$ cat config.mk
export PLATFORM = asap7
export DESIGN_NAME = alu_arbiter
export DESIGN_NICKNAME = d
export VERILOG_FILES = /design/src/rtl/alu_arbiter.sv
export SDC_FILE = /design/constraint.sdc
export NUM_CORES = 1
export LEC_CHECK = 0
export ABC_AREA = 1
export BUFFER_PORTS_ARGS = -buffer_cell BUFx2_ASAP7_75t_R
export CORE_UTILIZATION = 54
export CORNER = BC
export CTS_CLUSTER_DIAMETER = 5
export DETAILED_ROUTE_END_ITERATION = 16
export PLACE_DENSITY = 0.8
export SETUP_SLACK_MARGIN = 40.0
export SYNTH_ARGS = -nofsm -noshare
export SYNTH_HDL_FRONTEND = slang
export SYNTH_SLANG_ARGS = --single-unit
$ cat constraint.sdc
# times in ps, capacitances in fF
create_clock -name clk -period 245 [get_ports clk]
set_clock_uncertainty 10 [all_clocks]
set_input_delay 36.75 -clock clk [delete_from_list [all_inputs] [get_ports clk]]
set_output_delay 36.75 -clock clk [all_outputs]
set_load 10 [all_outputs]
$ cat src/rtl/alu_arbiter.sv
// alu_arbiter: shares one 32-bit MIPS ALU between two requesters with valid/ready
// request and response handshakes. Define ALU_ARB_FIXED_PRIO_EN for fixed priority.
module alu_arbiter #(
  parameter int DATA_W = 32
) (
  input  logic              clk,
  input  logic              rst_n,
  input  logic              req0_valid,
  output logic              req0_ready,
  input  logic [2:0]        req0_op,
  input  logic [DATA_W-1:0] req0_a,
  input  logic [DATA_W-1:0] req0_b,
  input  logic              req1_valid,
  output logic              req1_ready,
  input  logic [2:0]        req1_op,
  input  logic [DATA_W-1:0] req1_a,
  input  logic [DATA_W-1:0] req1_b,
  output logic              rsp0_valid,
  input  logic              rsp0_ready,
  output logic              rsp1_valid,
  input  logic              rsp1_ready,
  output logic [DATA_W-1:0] rsp_data
);

  typedef enum logic [1:0] {
    ST_IDLE = 2'd0,
    ST_EXEC = 2'd1,
    ST_RESP = 2'd2
  } state_e;

  state_e            state_q, state_d;
  logic [2:0]        op_q, op_d;
  logic [DATA_W-1:0] a_q, a_d;
  logic [DATA_W-1:0] b_q, b_d;
  logic              owner_q, owner_d;
  logic              rsp0_valid_q, rsp0_valid_d;
  logic              rsp1_valid_q, rsp1_valid_d;
  logic [DATA_W-1:0] rsp_data_q, rsp_data_d;
  logic              grant0_s, grant1_s;
  logic [DATA_W-1:0] alu_y_s;

  function automatic logic [DATA_W-1:0] alu_eval(input logic [2:0]        op,
                                                  input logic [DATA_W-1:0] a,
                                                  input logic [DATA_W-1:0] b);
    logic [DATA_W-1:0] y;
    case (op)
      3'b000:  y = a & b;
      3'b001:  y = a | b;
      3'b010:  y = a + b;
      3'b110:  y = a - b;
      3'b111:  y = {{(DATA_W-1){1'b0}}, (a < b)};
      default: y = {DATA_W{1'b0}};
    endcase
    return y;
  endfunction

  // Shared ALU, driven only from the latched operation fields
  always_comb begin
    alu_y_s = alu_eval(op_q, a_q, b_q);
  end

`ifdef ALU_ARB_FIXED_PRIO_EN
  // Grant: requester 0 wins every tie
  always_comb begin
    grant0_s = 1'b0;
    grant1_s = 1'b0;
    if (state_q == ST_IDLE) begin
      grant0_s = req0_valid;
      grant1_s = req1_valid & ~req0_valid;
    end else begin
      grant0_s = 1'b0;
      grant1_s = 1'b0;
    end
  end
`else
  logic last_grant_q, last_grant_d;

  // Grant: round-robin on a tie, the requester not granted last time wins
  always_comb begin
    grant0_s = 1'b0;
    grant1_s = 1'b0;
    if (state_q != ST_IDLE) begin
      grant0_s = 1'b0;
      grant1_s = 1'b0;
    end else if (req0_valid && req1_valid) begin
      grant0_s = last_grant_q;
      grant1_s = ~last_grant_q;
    end else begin
      grant0_s = req0_valid;
      grant1_s = req1_valid;
    end
  end

  // Round-robin pointer follows each accept
  always_comb begin
    last_grant_d = last_grant_q;
    if (grant1_s) begin
      last_grant_d = 1'b1;
    end else if (grant0_s) begin
      last_grant_d = 1'b0;
    end else begin
      last_grant_d = last_grant_q;
    end
  end

  // Reset to 1 so requester 0 takes the first tie
  always_ff @(posedge clk or negedge rst_n) begin
    if (!rst_n) begin
      last_grant_q <= 1'b1;
    end else begin
      last_grant_q <= last_grant_d;
    end
  end
`endif

  // Sequencer: IDLE accepts, EXEC registers the ALU result, RESP waits for the owner
  always_comb begin
    state_d      = state_q;
    op_d         = op_q;
    a_d          = a_q;
    b_d          = b_q;
    owner_d      = owner_q;
    rsp0_valid_d = rsp0_valid_q;
    rsp1_valid_d = rsp1_valid_q;
    rsp_data_d   = rsp_data_q;
    case (state_q)
      ST_IDLE: begin
        if (grant0_s || grant1_s) begin
          op_d    = grant1_s ? req1_op : req0_op;
          a_d     = grant1_s ? req1_a  : req0_a;
          b_d     = grant1_s ? req1_b  : req0_b;
          owner_d = grant1_s;
          state_d = ST_EXEC;
        end else begin
          state_d = ST_IDLE;
        end
      end
      ST_EXEC: begin
        rsp_data_d   = alu_y_s;
        rsp0_valid_d = ~owner_q;
        rsp1_valid_d = owner_q;
        state_d      = ST_RESP;
      end
      ST_RESP: begin
        if ((!owner_q && rsp0_ready) || (owner_q && rsp1_ready)) begin
          rsp0_valid_d = 1'b0;
          rsp1_valid_d = 1'b0;
          state_d      = ST_IDLE;
        end else begin
          state_d = ST_RESP;
        end
      end
      default: begin
        rsp0_valid_d = 1'b0;
        rsp1_valid_d = 1'b0;
        state_d      = ST_IDLE;
      end
    endcase
  end

  // State and datapath registers; reset discards any in-flight op
  always_ff @(posedge clk or negedge rst_n) begin
    if (!rst_n) begin
      state_q      <= ST_IDLE;
      op_q         <= 3'b000;
      a_q          <= {DATA_W{1'b0}};
      b_q          <= {DATA_W{1'b0}};
      owner_q      <= 1'b0;
      rsp0_valid_q <= 1'b0;
      rsp1_valid_q <= 1'b0;
      rsp_data_q   <= {DATA_W{1'b0}};
    end else begin
      state_q      <= state_d;
      op_q         <= op_d;
      a_q          <= a_d;
      b_q          <= b_d;
      owner_q      <= owner_d;
      rsp0_valid_q <= rsp0_valid_d;
      rsp1_valid_q <= rsp1_valid_d;
      rsp_data_q   <= rsp_data_d;
    end
  end

  assign req0_ready = grant0_s;
  assign req1_ready = grant1_s;
  assign rsp0_valid = rsp0_valid_q;
  assign rsp1_valid = rsp1_valid_q;
  assign rsp_data   = rsp_data_q;

endmodule

# Word level (Yosys, flattened, before mapping)
# Index checks and enable logic that the tools add are counted.
classes:
  addsub: 2
  magnitude_cmp: 1
  eq_ne: 7
  muxes: 16
  bitwise_logic: 5
  reduce_logical: 12
ops:
  columns: ["cell", "n"]
  rows:
  - ["$pmux 32 s5", 1]
  - ["$mux 32", 2]
  - ["$add 32x32->32", 1]
  - ["$and 32x32->32", 1]
  - ["$lt 32x32->1", 1]
  - ["$or 32x32->32", 1]
  - ["$sub 32x32->32", 1]
  - ["$mux 1", 8]
  - ["$eq 3x3->1 const B", 2]
  - ["$pmux 1 s3", 2]
  - ["$pmux 2 s3", 1]
  - ["$reduce_and 2->1", 2]
  - ["$reduce_bool 2->1", 2]
  - ["$eq 3x1->1 const B", 1]
  - ["$eq 3x2->1 const B", 1]
  - ["$logic_and 1x1->1", 3]
  - ["$logic_not 3->1", 1]
  - ["$mux 3", 1]
  - ["$not 1->1", 3]
  - ["$eq 2x1->1 const B", 1]
  - ["$eq 2x2->1 const B", 1]
  - ["$logic_not 2->1", 1]
  - ["$logic_or 1x1->1", 2]
  - ["$mux 2", 1]
  - ["other kinds (2)", 2]
word_totals:
  regBits: 105
  output_inout_bits: 36
  word_cells: 52

# Depth between registers and ports, before layout
# Gate-level depths: netlist of run 1.
depth:
  ltp_word: 6
  ltp_mapped: 13

# Worst setup path before layout of run 1
# No wires, ideal clock.
synth_timing:
  path_kind: "register -> register"
  start: "register a_q[1]"
  end: "register rsp_data_q[20], in the netlist rsp_data[20]"
  t_arrival_ps: 238.7
  required_ps: 219.8
  slack_ps: -18.9
  path_stages_with_launch: 13
  n_path_buf: 1
  synth_period_minus_slack_ps: 263.9
  cell_sequence: "DFFASRHQNx1 > BUFx3 > INVx1 > FAx1 > INVx1 > NAND2x1 > AOI21x1 > NAND2x1 > AOI21x1 > AOI21x1 > XOR2x2 > AOI21x1 > AOI21x1"
synth_between:
  elab_chain_len: 2
  elab_cells_between_ends: 3
synth_rtl:
  columns: ["element", "line", "source"]
  rows:
  - ["start: declaration", "33", "logic [DATA_W-1:0] a_q, a_d;"]
  - ["start signal: assignment", "166", "a_q <= {DATA_W{1'b0}};"]
  - ["$sub 32x32->32 or $add 32x32->32 (tied branches)", "50, 49", null]
  - ["$pmux 32 s5 *", "46", "case (op)"]
  - ["end signal: assignment", "171", "rsp_data_q <= {DATA_W{1'b0}};"]
  - ["end signal: assignment", "180", "rsp_data_q <= rsp_data_d;"]
  - ["end: declaration", "38", "logic [DATA_W-1:0] rsp_data_q, rsp_data_d;"]
# Every way passes the cells marked *; elsewhere a longest branch is shown, timed or not.
# A chain may end at the register's enable or synchronous reset.

# Worst setup path in the final report of run 1
layout_timing:
  start: "register a_q[0]"
  end: "register rsp_data_q[20], in the netlist rsp_data[20]"
# The elaborated chain is that of the path after synthesis.

==> results list, run 1 <==
* Fraction of layout cells with a size suffix above 1: 45.6%
- Worst-Skew Late Latency: 56 ps
- Combined area of the multi-input logic cells: 125 um2
- The number of clock buffers added by TritonCTS is 9.
- Max Transition Viols Final: 0
- Using the TritonRoute via totals, the vias-per-cell ratio works out to 7.82.
* Result of the run: finished with violations
- Commonest cells post-synth: AOI21x1_ASAP7_75t_R, NOR2x1_ASAP7_75t_R, NAND2x1_ASAP7_75t_R, INVx1_ASAP7_75t_R, OAI21x1_ASAP7_75t_R
- Entering global routing, the biggest net connects 46 pins.
- For this run, the number of Yosys warnings is 1.
* Signed area change from the synthesized netlist to the final layout: 36.1%
- For this run, the slowest stage of the critical path takes 54 ps.
* # clock sinks: 105
- The count of buffers added on input and output ports is 175.
- Ratio of final minimum period to clock period: 107%
- Tmin final: 262 ps
- Synthesis handed over a netlist of 1451 instances.
- Endpoint required time on the critical path: 277 ps
- Via count: 17600
- Average wire per cell in the routed design: 2.64 um
- The floorplan step set the die width to 20.0 um.
* Chip height: 20.0 um
- Max-cap violation count: 0
- In the post-synthesis netlist, the cell with the most instances is AOI21x1_ASAP7_75t_R.
- In this run the count of I/O pins placed on the die edge is 176.
- The number of buffers and inverters on the critical path is 1.
- The H-tree was split into 3 levels.
- NumNets Final: 2255
- Critical path cell sequence: NOR2x1 -> FAx1 -> INVx1 -> NAND2x1 -> AOI21x1 -> NAND2x1 -> AOI21x1 -> AOI21x1 -> XOR2x2 -> AOI21x1 -> AOI21x1
- Setup repair after global routing could not meet its margin everywhere.
- Least-Margin Pin Slew: 106 ps
* Startpoint-to-endpoint class of the critical path: reg2reg
* Via count of the first global-routing pass: 15300
* Total global-route track usage: 16.2%
- The sequential cells in the finished layout cover a total of 39.8 um2.
- Initial Utilization: 54.7%
- Based on the critical path, the design can be clocked at up to 3820 MHz.
- The cell family contributing the most delay on the critical path is compound AO/OA/AOI/OAI gates.
* Clk Tree Root Cell: BUFx4_ASAP7_75t_R
- Final hold analysis gives a worst-case slack of 4.48 ps.
- The netlist uses 39 different library cells.
* HPWL after detailed placement: 3840 um
- After detailed routing, the number of remaining DRC violations is 0.
- The total area inside the core boundary comes to 319 um2.
* Routability cong.: 0.664
* Worst-case headroom to the max-slew limit: 66.9%
- Proportion of netlist area held by the largest area contributor: 22.8%
* Prevailing post-synth register cell: DFFASRHQNx1_ASAP7_75t_R
- In the post-route analysis, the smallest setup slack over all paths is -17.1 ps.
- Clock Path Buffers: 2
- Share of async-settable or async-resettable flops after synthesis: 100%
- Category of the worst setup path capture point: register
* Arrival time reported for the critical path endpoint: 294 ps
- The pre-antenna-repair detailed-routing pass consisted of 4 iterations.
- The first global-routing pass estimated 8190 um of wire.
- In the final timing run, aggregate negative setup slack is -259 ps.
- Setup violations remaining at the end of the flow were counted as 26.
* Clock slew at reported path FFs: 28 ps
- 0 antenna diodes ended up in the layout.
* Detailed Route WL: 5950 um
- Max Fanout on Critical Path: 4
* Syn avg cell area: 0.120 um2
- Cell area after synthesis: 175 um2
- The worst setup path is launched from a register.
- The slowest stage of the critical path belongs to the cell DFFASRHQNx1_ASAP7_75t_R.
- For this run the aggregate overflow at the end of global routing stands at 0.
- Antenna-violating nets left: 0
* Post-synthesis register bit count: 105
* Violated checks: setup timing
- The tightest min-delay check is of the in2reg type.
- Full die area: 399 um2
* Fillers: 1273
- Summed over all instances, the cell type with the most area after synthesis is DFFASRHQNx1_ASAP7_75t_R.
- By area the synthesized netlist is led by DFFASRHQNx1_ASAP7_75t_R, AOI21x1_ASAP7_75t_R, NOR2x1_ASAP7_75t_R.
- In this run, the number of DRC markers left after iteration 0 of detailed routing was 390.
- In this design, the critical path's most frequently occurring cell is AOI21x1_ASAP7_75t_R.
* CTS tree: done
- The total count of hold-check failures in the final report came to 0.
- Number of standard-cell rows in the floorplan: 66
- Sequential elements use 22.8% of the synthesized area.
==> worst reg2reg max path, delay by kind of cell (launching register included) <==
family,cells,stage delay [ps]
AO/OA/AOI/OAI,5,67
XOR/XNOR,1,26
adder cells (fa/ha/maj),1,27
buffers and inverters,1,14
flip-flops,1,54
AND/OR/NAND/NOR,3,52
==> sequential cells by signal, indices dropped and copies added (netlist names) <==
name	cells
state_q	2
last_grant_q	1
owner_q	1
rsp0_valid	1
a_q	32
op_q	3
rsp1_valid	1
rsp_data	32
b_q	32
==> final cells by class <==
type / instances / area share, %
clock buffers: 11 / 0.448
clock inverters: 5 / 0.282
inverters: 163 / 3.24
multi-input cells: 1104 / 52.7
flip-flops and latches: 105 / 16.7
well taps: 132 / 1.62
tie cells: 105 / 1.93
repair buffers: 625 / 23.1
==> layer usage <==
layer / vias up / GRT usage (%) / wire (um)
M1: 6039 / - / -
M2: 9143 / 35.8 / 1650
M3: 2007 / 33.2 / 2900
M4: 368 / 5.23 / 1020
M5: 33 / 4.77 / 341
M6: 2 / 0 / 25
M7: - / 0 / 6
==> layout by cell type, fill, tap and decap left out, types with 69 or more instances in the layout <==
cell / netlist / final
NOR2x1_ASAP7_75t_R: 206 / 167
INVx1_ASAP7_75t_R: 155 / 138
DFFASRHQNx1_ASAP7_75t_R: 105 / 105
AOI21x1_ASAP7_75t_R: 217 / 217
TIEHIx1_ASAP7_75t_R: 1 / 105
BUFx2_ASAP7_75t_R: 45 / 372
AO21x1_ASAP7_75t_R: 70 / 69
OAI21x1_ASAP7_75t_R: 115 / 115
BUFx3_ASAP7_75t_R: 21 / 195
NAND2x1_ASAP7_75t_R: 157 / 135
==> kinds of logic (layout without fill, tap and decap cells) <==
group	after synthesis	after routing	synth area share, %
other cells	1	105	0.0250
simple gates	493	493	26.2
flops	105	105	22.8
compound gates	536	536	36.1
fa+ha+maj	3	3	0.309
xor+xnor	72	72	6.63
buf+inv	241	804	7.95
==> repair_timing <==
| item | in CTS | in global routing |
|---|---|---|
| cloned | 3 | 12 |
| setup buffers | 56 | 30 |
| gates resized for setup | 91 | 109 |
| endpoints found under the hold margin | 80 | 1 |
| pin swaps | 102 | 101 |
| hold buffers | 196 | 1 |
| endpoints found under the setup margin | 100 | 101 |
==> final timing paths <==
path	start	endpoint	slack (ps)	cells after the start
max	a_q[0]$_DFFE_PN0P_	rsp_data[20]$_DFFE_PN0P_	-17	11
min	req1_a[5]	a_q[5]$_DFFE_PN0P_	4	5
max reg2reg	a_q[0]$_DFFE_PN0P_	rsp_data[20]$_DFFE_PN0P_	-17	11
min reg2reg	rsp0_valid$_DFFE_PN0P_	rsp0_valid$_DFFE_PN0P_	29	1
max in group asynchronous	rst_n	b_q[17]$_DFFE_PN0P_	174	4
min in group asynchronous	rst_n	b_q[4]$_DFFE_PN0P_	9	4
==> metrics by stage <==
stage               cell area, um2  worst slack, ps  utilization (%)  cells
floorplan                      181            -11.1                -   1555
global placement               204            -6.55             64.0   1936
detailed placement             204            -8.91             64.0   1936
CTS                            230            -3.01             72.0   2207
global route                   238            -20.8             74.4   2250
finish                         238            -17.1             74.4   2250
Power of run 1 is not shown: default switching activity piles up to over one toggle a cycle in this logic, so the estimate is an artifact.
==> run 2, diff against run 1 <==
==> constraint.sdc (replaced) <==
# times in ps, capacitances in fF
create_clock -name clk -period 230 [get_ports clk]
set_clock_uncertainty 10 [all_clocks]
set_input_delay 34.5 -clock clk [delete_from_list [all_inputs] [get_ports clk]]
set_output_delay 34.5 -clock clk [all_outputs]
set_load 10 [all_outputs]
==> run 2 against run 1 <==
The run still ends with setup timing unresolved. Count of clock-buffer cells in the layout up 1. Register-to-register slack worse by 16 ps. Global-route usage up 0.72 points. Maximum frequency down 0.35%. Setup slack worse by 16 ps.
==> results list, run 2 (same netlist as run 1, synthesis figures left out) <==
- The mean number of vias per cell came to 7.61 (was 7.82).
* Top Usage Layer GRT: M2 (unchanged)
- Startpoint-to-endpoint class of the critical path: reg2reg (unchanged)
- Signed area change from the synthesized netlist to the final layout: 40.8% (was 36.1%)
* Combined area of the multi-input logic cells: 126 um2 (was 125 um2)
- Via count of the first global-routing pass: 15800 (was 15300)
- The worst setup margin was -33.0 ps (was -17.1 ps).
* Fraction of layout cells with a size suffix above 1: 47.6% (was 45.6%)
- Worst min-delay path endpoint: op_q[2]$_DFFE_PN0P_ (was a_q[5]$_DFFE_PN0P_)
* Total count of hold-check failures in the final report: 0 (unchanged)
- The final sum of negative setup slack came to -642 ps (was -259 ps).
* M2 Resource Use GR: 35.6% (was 35.8%)
- Tmin final: 263 ps (was 262 ps)
- Storage cell area: 39.8 um2 (unchanged)
- The filler cell count in the final layout was 1274 (was 1273).
* IO Port Bufs: 175 (unchanged)
* Initial Utilization: 54.7% (unchanged)
- Horizontal die dimension: 20.0 um (unchanged)
- Clock slew at reported path FFs: 26 ps (was 28 ps)
* Category of the worst setup path capture point: register (unchanged)
- Most frequent cells in the layout: BUFx2_ASAP7_75t_R, BUFx3_ASAP7_75t_R, AOI21x1_ASAP7_75t_R (was BUFx2_ASAP7_75t_R, AOI21x1_ASAP7_75t_R, BUFx3_ASAP7_75t_R)
- Violated checks: setup timing (unchanged).
- The overflow left after global routing was 0 (unchanged).
- # clock sinks: 105 (unchanged)
* Full die area: 399 um2 (unchanged)
- The weighted congestion at the end of routability-driven global placement was 0.645 (was 0.664).
* Reg-to-Reg Start: a_q[12]$_DFFE_PN0P_ (was a_q[0]$_DFFE_PN0P_)
- Critical path launch point type: register (unchanged)
- The mean routed wirelength per cell was 2.69 um (was 2.64 um).
- NumNets Final: 2328 (was 2255)
- HPWL after detailed placement: 3980 um (was 3840 um)
* Worst-case headroom to the max-slew limit: 76.0% (was 66.9%)
- The M3 layer usage reported by global route came to 35.3% (was 33.2%).
- Least-Margin Pin Slew: 76.7 ps (was 106 ps)
* Worst hold start: req1_op[2] (was req1_a[5])
- The leading cell type in the layout, fill and taps excluded is BUFx2_ASAP7_75t_R (unchanged).
- The initial DRC count came to 460 (was 390).
* Largest net degree at the start of global routing: 35 (was 46)
- The max-cap violation count was 0 (unchanged).
- The cell count of the worst hold path was 5 (unchanged).
- Maximum operating frequency: 3800 MHz (was 3820 MHz)
* RSZ-0062 raised after global routing: true (unchanged)
- The wire length of the first global-routing pass was 8500 um (was 8190 um).
- The cell depth of the worst flop-to-flop path is 10 (was 11).
- The data required time at the worst endpoint was 260 ps (was 277 ps).
- Clock Path Buffers: 2 (unchanged)
* Final-report setup violation count: 44 (was 26)
- Worst hold-check path type: in2reg (unchanged)
* Number of standard-cell rows in the floorplan: 66 (unchanged)
- Result of the run: finished with violations (unchanged).
- CTS H-tree depth: 3 (unchanged)
- The total global-route track usage is 16.9% (was 16.2%).
- The clock latency reported for the late side of the worst-skew pair came to 55 ps (was 56 ps).
- The max-slew violation count came to 0 (unchanged).
- The remaining number of nets flagged by the antenna check after routing came to 0 (unchanged).
- Core region area: 319 um2 (unchanged)
- The number of buffers inserted during clock tree synthesis was 9 (unchanged).
- Ratio of final minimum period to clock period: 114% (was 107%)
* M4 Resource Use GR: 6.17% (was 5.23%)
- CTS tree: done (unchanged)
- Antenna diode instance count: 0 (unchanged)
- Arrival time reported for the critical path endpoint: 293 ps (was 294 ps)
* Drc violations: 0 (unchanged)
- The number of top-level pins is 176 (unchanged).
- Reg-to-reg endpoint: rsp_data[21]$_DFFE_PN0P_ (was rsp_data[20]$_DFFE_PN0P_)
* Chip height: 20.0 um (unchanged)
* Flop2flop setup slack: -33 ps (was -17 ps)
* Drt first pass iters: 4 (unchanged)
* Max Fanout on Critical Path: 6 (was 4)
- The routed via count came to 17700 (was 17600).
- The total wire length is 6250 um (was 5950 um).
* Clk Tree Root Cell: BUFx4_ASAP7_75t_R (unchanged)
==> run 2: routing by layer <==
metal  part of all wire (%)  wire length (um)  vias to the layer above
M7                     0.18                11                        -
M4                       17              1080                      314
M6                     0.27                17                        4
M3                       50              3130                     1971
M1                        -                 -                     6180
M5                      5.3               333                       14
M2                       27              1680                     9180
==> run 2: critical path, cell delays in order, from the launching register on <==
cell,delay (ps)
DFFASRHQNx1_ASAP7_75t_R,59
XOR2x2_ASAP7_75t_R,40
NAND2x1_ASAP7_75t_R,24
NOR2x1_ASAP7_75t_R,15
NAND2x1_ASAP7_75t_R,14
NOR2x1_ASAP7_75t_R,16
NOR2x1_ASAP7_75t_R,20
OAI21x1_ASAP7_75t_R,13
AOI21x1_ASAP7_75t_R,12
AOI21x1_ASAP7_75t_R,12
AOI21x1_ASAP7_75t_R,8
==> run 2: worst max path at each step <==
stage | slack, ps | start | cells after the start | end
final | -33 | a_q[12]$_DFFE_PN0P_ | 10 | rsp_data[21]$_DFFE_PN0P_
after global routing | -34 | a_q[4]$_DFFE_PN0P_ | 10 | rsp_data[28]$_DFFE_PN0P_
after CTS | -20 | b_q[0]$_DFFE_PN0P_ | 11 | rsp_data[20]$_DFFE_PN0P_
after detailed placement | -19 | a_q[0]$_DFFE_PN0P_ | 10 | rsp_data[16]$_DFFE_PN0P_
after global placement | -15 | b_q[0]$_DFFE_PN0P_ | 11 | rsp_data[20]$_DFFE_PN0P_
after floorplan | -26 | a_q[0]$_DFFE_PN0P_ | 12 | rsp_data[28]$_DFFE_PN0P_
==> run 2: final cells by class <==
| class | instances | area share, % |
|---|---|---|
| clock buffer | 12 | 0.610 |
| clock inverter | 3 | 0.107 |
| inverter | 163 | 3.11 |
| multi-input combinational | 1104 | 51.1 |
| sequential | 105 | 16.2 |
| tap | 132 | 1.56 |
| tie | 105 | 1.87 |
| timing repair buffer | 698 | 25.5 |
==> run 2: repair_timing <==
action                                  in CTS  in global routing
resized for setup                          137                 81
cloned                                      11                  7
setup buffers                               38                 35
pin swaps                                   92                105
hold endpoints to repair                    85                  0
hold buffers                               198                  0
endpoints found under the setup margin      98                106
==> run 2: stage by stage <==
stage          util, %  cell area (um2)  setup slack [ps]  hold slack [ps]  instances
6_report          77.0              246             -33.0             3.62       2322
5_1_grt           77.0              246             -33.6             3.17       2322
4_1_cts           74.8              239             -19.6             2.18       2280
3_5_place_dp      66.5              213             -19.1             28.2       2018
3_3_place_gp      66.5              213             -14.9             27.4       2018
2_1_floorplan        -              182             -26.1            -1.29       1555
Power of run 2 is left out for the same reason.
==> run 3, diff against run 2 <==
--- a/config.mk
+++ b/config.mk
@@ -13,6 +13,7 @@
 export DETAILED_ROUTE_END_ITERATION = 16
 export PLACE_DENSITY = 0.8
 export SETUP_SLACK_MARGIN = 40.0
+export SKIP_CTS_REPAIR_TIMING = 1
 export SYNTH_ARGS = -nofsm -noshare
 export SYNTH_HDL_FRONTEND = slang
 export SYNTH_SLANG_ARGS = --single-unit
==> run 3 against run 2 <==
The flow still finishes with violations (setup timing). Non-clock buffer count shrank 22. Wire length decreased by 5.7%. Hold slack got worse by 0.53 ps. Final area down 1.4%. Count of clock-buffer cells in the layout did not move. Sequential share of layout area is 0.23 points higher. Die area unchanged. Sequential cell count unchanged. Critical path type unchanged.
==> results list, run 3 (same netlist as run 1, synthesis figures left out) <==
- The arrival time of data at the critical path endpoint was 294 ps (was 293 ps).
- The nature of the critical path startpoint is a register (unchanged).
- The number of non-filler instances in the completed layout is 2301 (was 2322).
* Total global-route track usage: 13.9% (was 16.9%)
- Fraction of layout cells with a size suffix above 1: 45.9% (was 47.6%)
- Number of cells after detailed placement: 2018 (unchanged)
- The clock slew at the register clock pins of the worst setup and hold paths came to 27 ps (was 26 ps).
- The cell class contributing the biggest share of worst-path delay was compound AO/OA/AOI/OAI gates (was simple AND/OR/NAND/NOR gates).
* Least-Margin Pin Slew: 93.3 ps (was 76.7 ps)
- RSZ-0062 raised after global routing: true (unchanged)
- Chip height: 20.0 um (unchanged)
- Result of the run: finished with violations (unchanged).
- The total wire length was 5890 um (was 6250 um).
* Biggest cell delay along the critical path: 53 ps (was 59 ps)
* Most frequent cells in the layout: BUFx2_ASAP7_75t_R, BUFx3_ASAP7_75t_R, AOI21x1_ASAP7_75t_R (unchanged)
- The count of buffering cells on the critical path with inverters included came to 3 (was 0).
* Worst hold-check path type: in2reg (unchanged)
- Antenna diode instance count: 0 (unchanged)
* Most common cell after layout, fill and taps aside: BUFx2_ASAP7_75t_R (unchanged)
- The data required time at the worst endpoint came to 260 ps (about the same).
- Total count of hold-check failures in the final report: 0 (unchanged)
* Category of the worst setup path capture point: register (unchanged)
- The clock latency reported for the late side of the worst-skew pair was 55 ps (about the same).
- The max-slew violation count was 0 (unchanged).
- Congestion Overflow GR: 0 (unchanged)
- Maximum operating frequency: 3800 MHz (about the same)
- Ratio of final minimum period to clock period: 115% (was 114%)
- The mean number of vias per cell was 7.51 (was 7.61).
- The final routed DRC violation total was 0 (unchanged).
- Critical path cell sequence: BUFx3 -> NOR2x2 -> FAx1 -> INVx1 -> OAI21x1 -> AND2x2 -> OAI21x1 -> INVx2 -> NAND2x1 -> AOI21x1 -> OAI21x1 -> AOI21x1 (was XOR2x2 -> NAND2x1 -> NOR2x1 -> NAND2x1 -> NOR2x1 -> NOR2x1 -> OAI21x1 -> AOI21x1 -> AOI21x1 -> AOI21x1)
- Max Fanout on Critical Path: 3 (was 6)
* Signed area change from the synthesized netlist to the final layout: 38.8% (was 40.8%)
- Full die area: 399 um2 (unchanged)
- The highest-delay cell along the critical path was DFFASRHQNx1_ASAP7_75t_R (unchanged).
- The category of the critical setup timing path is reg2reg (unchanged).
- The initial DRC count came to 411 (was 460).
- Top-Level Pins: 176 (unchanged)
- The remaining number of nets flagged by the antenna check after routing came to 0 (unchanged).
- Global-route wire length before repair: 7050 um (was 8500 um)
- The largest net degree at the start of global routing is 44 (was 35).
- The maximum level of the CTS H-tree was 3 (unchanged).
- Routability cong.: 0.645 (unchanged)
- Number of standard-cell rows in the floorplan: 66 (unchanged)
- The width of the die came to 20.0 um (unchanged).
* Worst-case setup margin in the final layout: -33.4 ps (was -33.0 ps)
- Clk Tree Root Cell: BUFx4_ASAP7_75t_R (unchanged)
- The worst slew margin relative to its limit came to 70.9% (was 76.0%).
- HPWL after detailed placement: 3980 um (unchanged)
- Core region area: 319 um2 (unchanged)
- Max-cap violation count: 0 (unchanged)
- The mean routed wirelength per cell is 2.56 um (was 2.69 um).
- The count of endpoints failing setup in the final report was 31 (was 44).
- Cts bufs inserted: 9 (unchanged)
- The number of sinks driven by the clock tree was 105 (unchanged).
- Violated checks: setup timing (unchanged)
- The via count of the first global-routing pass is 13700 (was 15800).
* CTS tree: done (unchanged)
* Initial Utilization: 54.7% (unchanged)
- The count of nets after finishing was 2307 (was 2328).
* IO Port Bufs: 175 (unchanged)
* Via count: 17300 (was 17700)
- Tmin final: 263 ps (about the same)
* Clock Path Buffers: 2 (unchanged)
- Among the stages of the critical path, the cell type that occurs most often is OAI21x1_ASAP7_75t_R.
* Drt first pass iters: 4 (unchanged)
==> run 3: cell count changes in the layout (fill, tap and decap cells not counted), moves of 3 or more <==
cell,before,now
BUFx12f_ASAP7_75t_R,24,20
NOR2x2_ASAP7_75t_R,56,59
BUFx3_ASAP7_75t_R,256,243
AO22x1_ASAP7_75t_R,5,23
NOR2x1_ASAP7_75t_R,161,158
INVx1_ASAP7_75t_R,138,142
NAND2x1_ASAP7_75t_R,136,142
NAND2x2_ASAP7_75t_R,36,30
AO22x2_ASAP7_75t_R,37,19
BUFx6f_ASAP7_75t_R,45,41
==> run 3: final cells by class <==
class                   count  area, um2
clock buffers              12       1.50
clock inverters             3      0.262
inverters                 163       7.61
repair buffers            676       59.7
well taps                 132       3.85
repair inverters            1      0.146
flip-flops and latches    105       39.8
tie cells                 105       4.59
fillers                  1319       77.0
multi-input cells        1104        125
==> run 3: per-layer routing <==
layer | up-vias | global-route usage [%] | wire, um
M3 | 1782 | 26.6 | 3020
M6 | 2 | 0 | 7
M1 | 6140 | - | -
M2 | 9108 | 33.1 | 1630
M4 | 231 | 4.81 | 985
M5 | 8 | 3.45 | 245
M7 | - | 0 | 3
==> run 3: worst reg2reg max path, delay by kind of cell (launching register included) <==
family / cells / stage delay, ps
AO/OA/AOI/OAI: 5 / 67
adder cells (fa/ha/maj): 1 / 22
buffers and inverters: 3 / 55
flip-flops: 1 / 53
AND/OR/NAND/NOR: 3 / 42
==> run 3: final timing paths <==
kind                                        startpoint                  endpoint  slack (ps)  cells after the start
worst max-delay path                b_q[0]$_DFFE_PN0P_  rsp_data[28]$_DFFE_PN0P_         -33                     12
worst min register to register  rsp0_valid$_DFFE_PN0P_    rsp0_valid$_DFFE_PN0P_          28                      1
min in group asynchronous                        rst_n        b_q[5]$_DFFE_PN0P_           5                      3
worst max register to register      b_q[0]$_DFFE_PN0P_  rsp_data[28]$_DFFE_PN0P_         -33                     12
max in group asynchronous                        rst_n       b_q[21]$_DFFE_PN0P_         144                      4
worst min-delay path                         req0_a[3]        a_q[3]$_DFFE_PN0P_           3                      5
==> run 3: metrics by stage <==
step	TNS (ps)	utilization [%]	hold WS (ps)	setup slack [ps]	instance area, um2
floorplan	-239	-	-1.29	-26.1	182
global placement	-212	66.5	27.4	-14.9	213
detailed placement	-311	66.5	28.2	-19.1	213
CTS	-483	67.1	-20.9	-33.8	214
global route	-822	75.9	2.76	-37.1	242
finish	-709	75.9	3.09	-33.4	242
Power of run 3 is left out for the same reason.
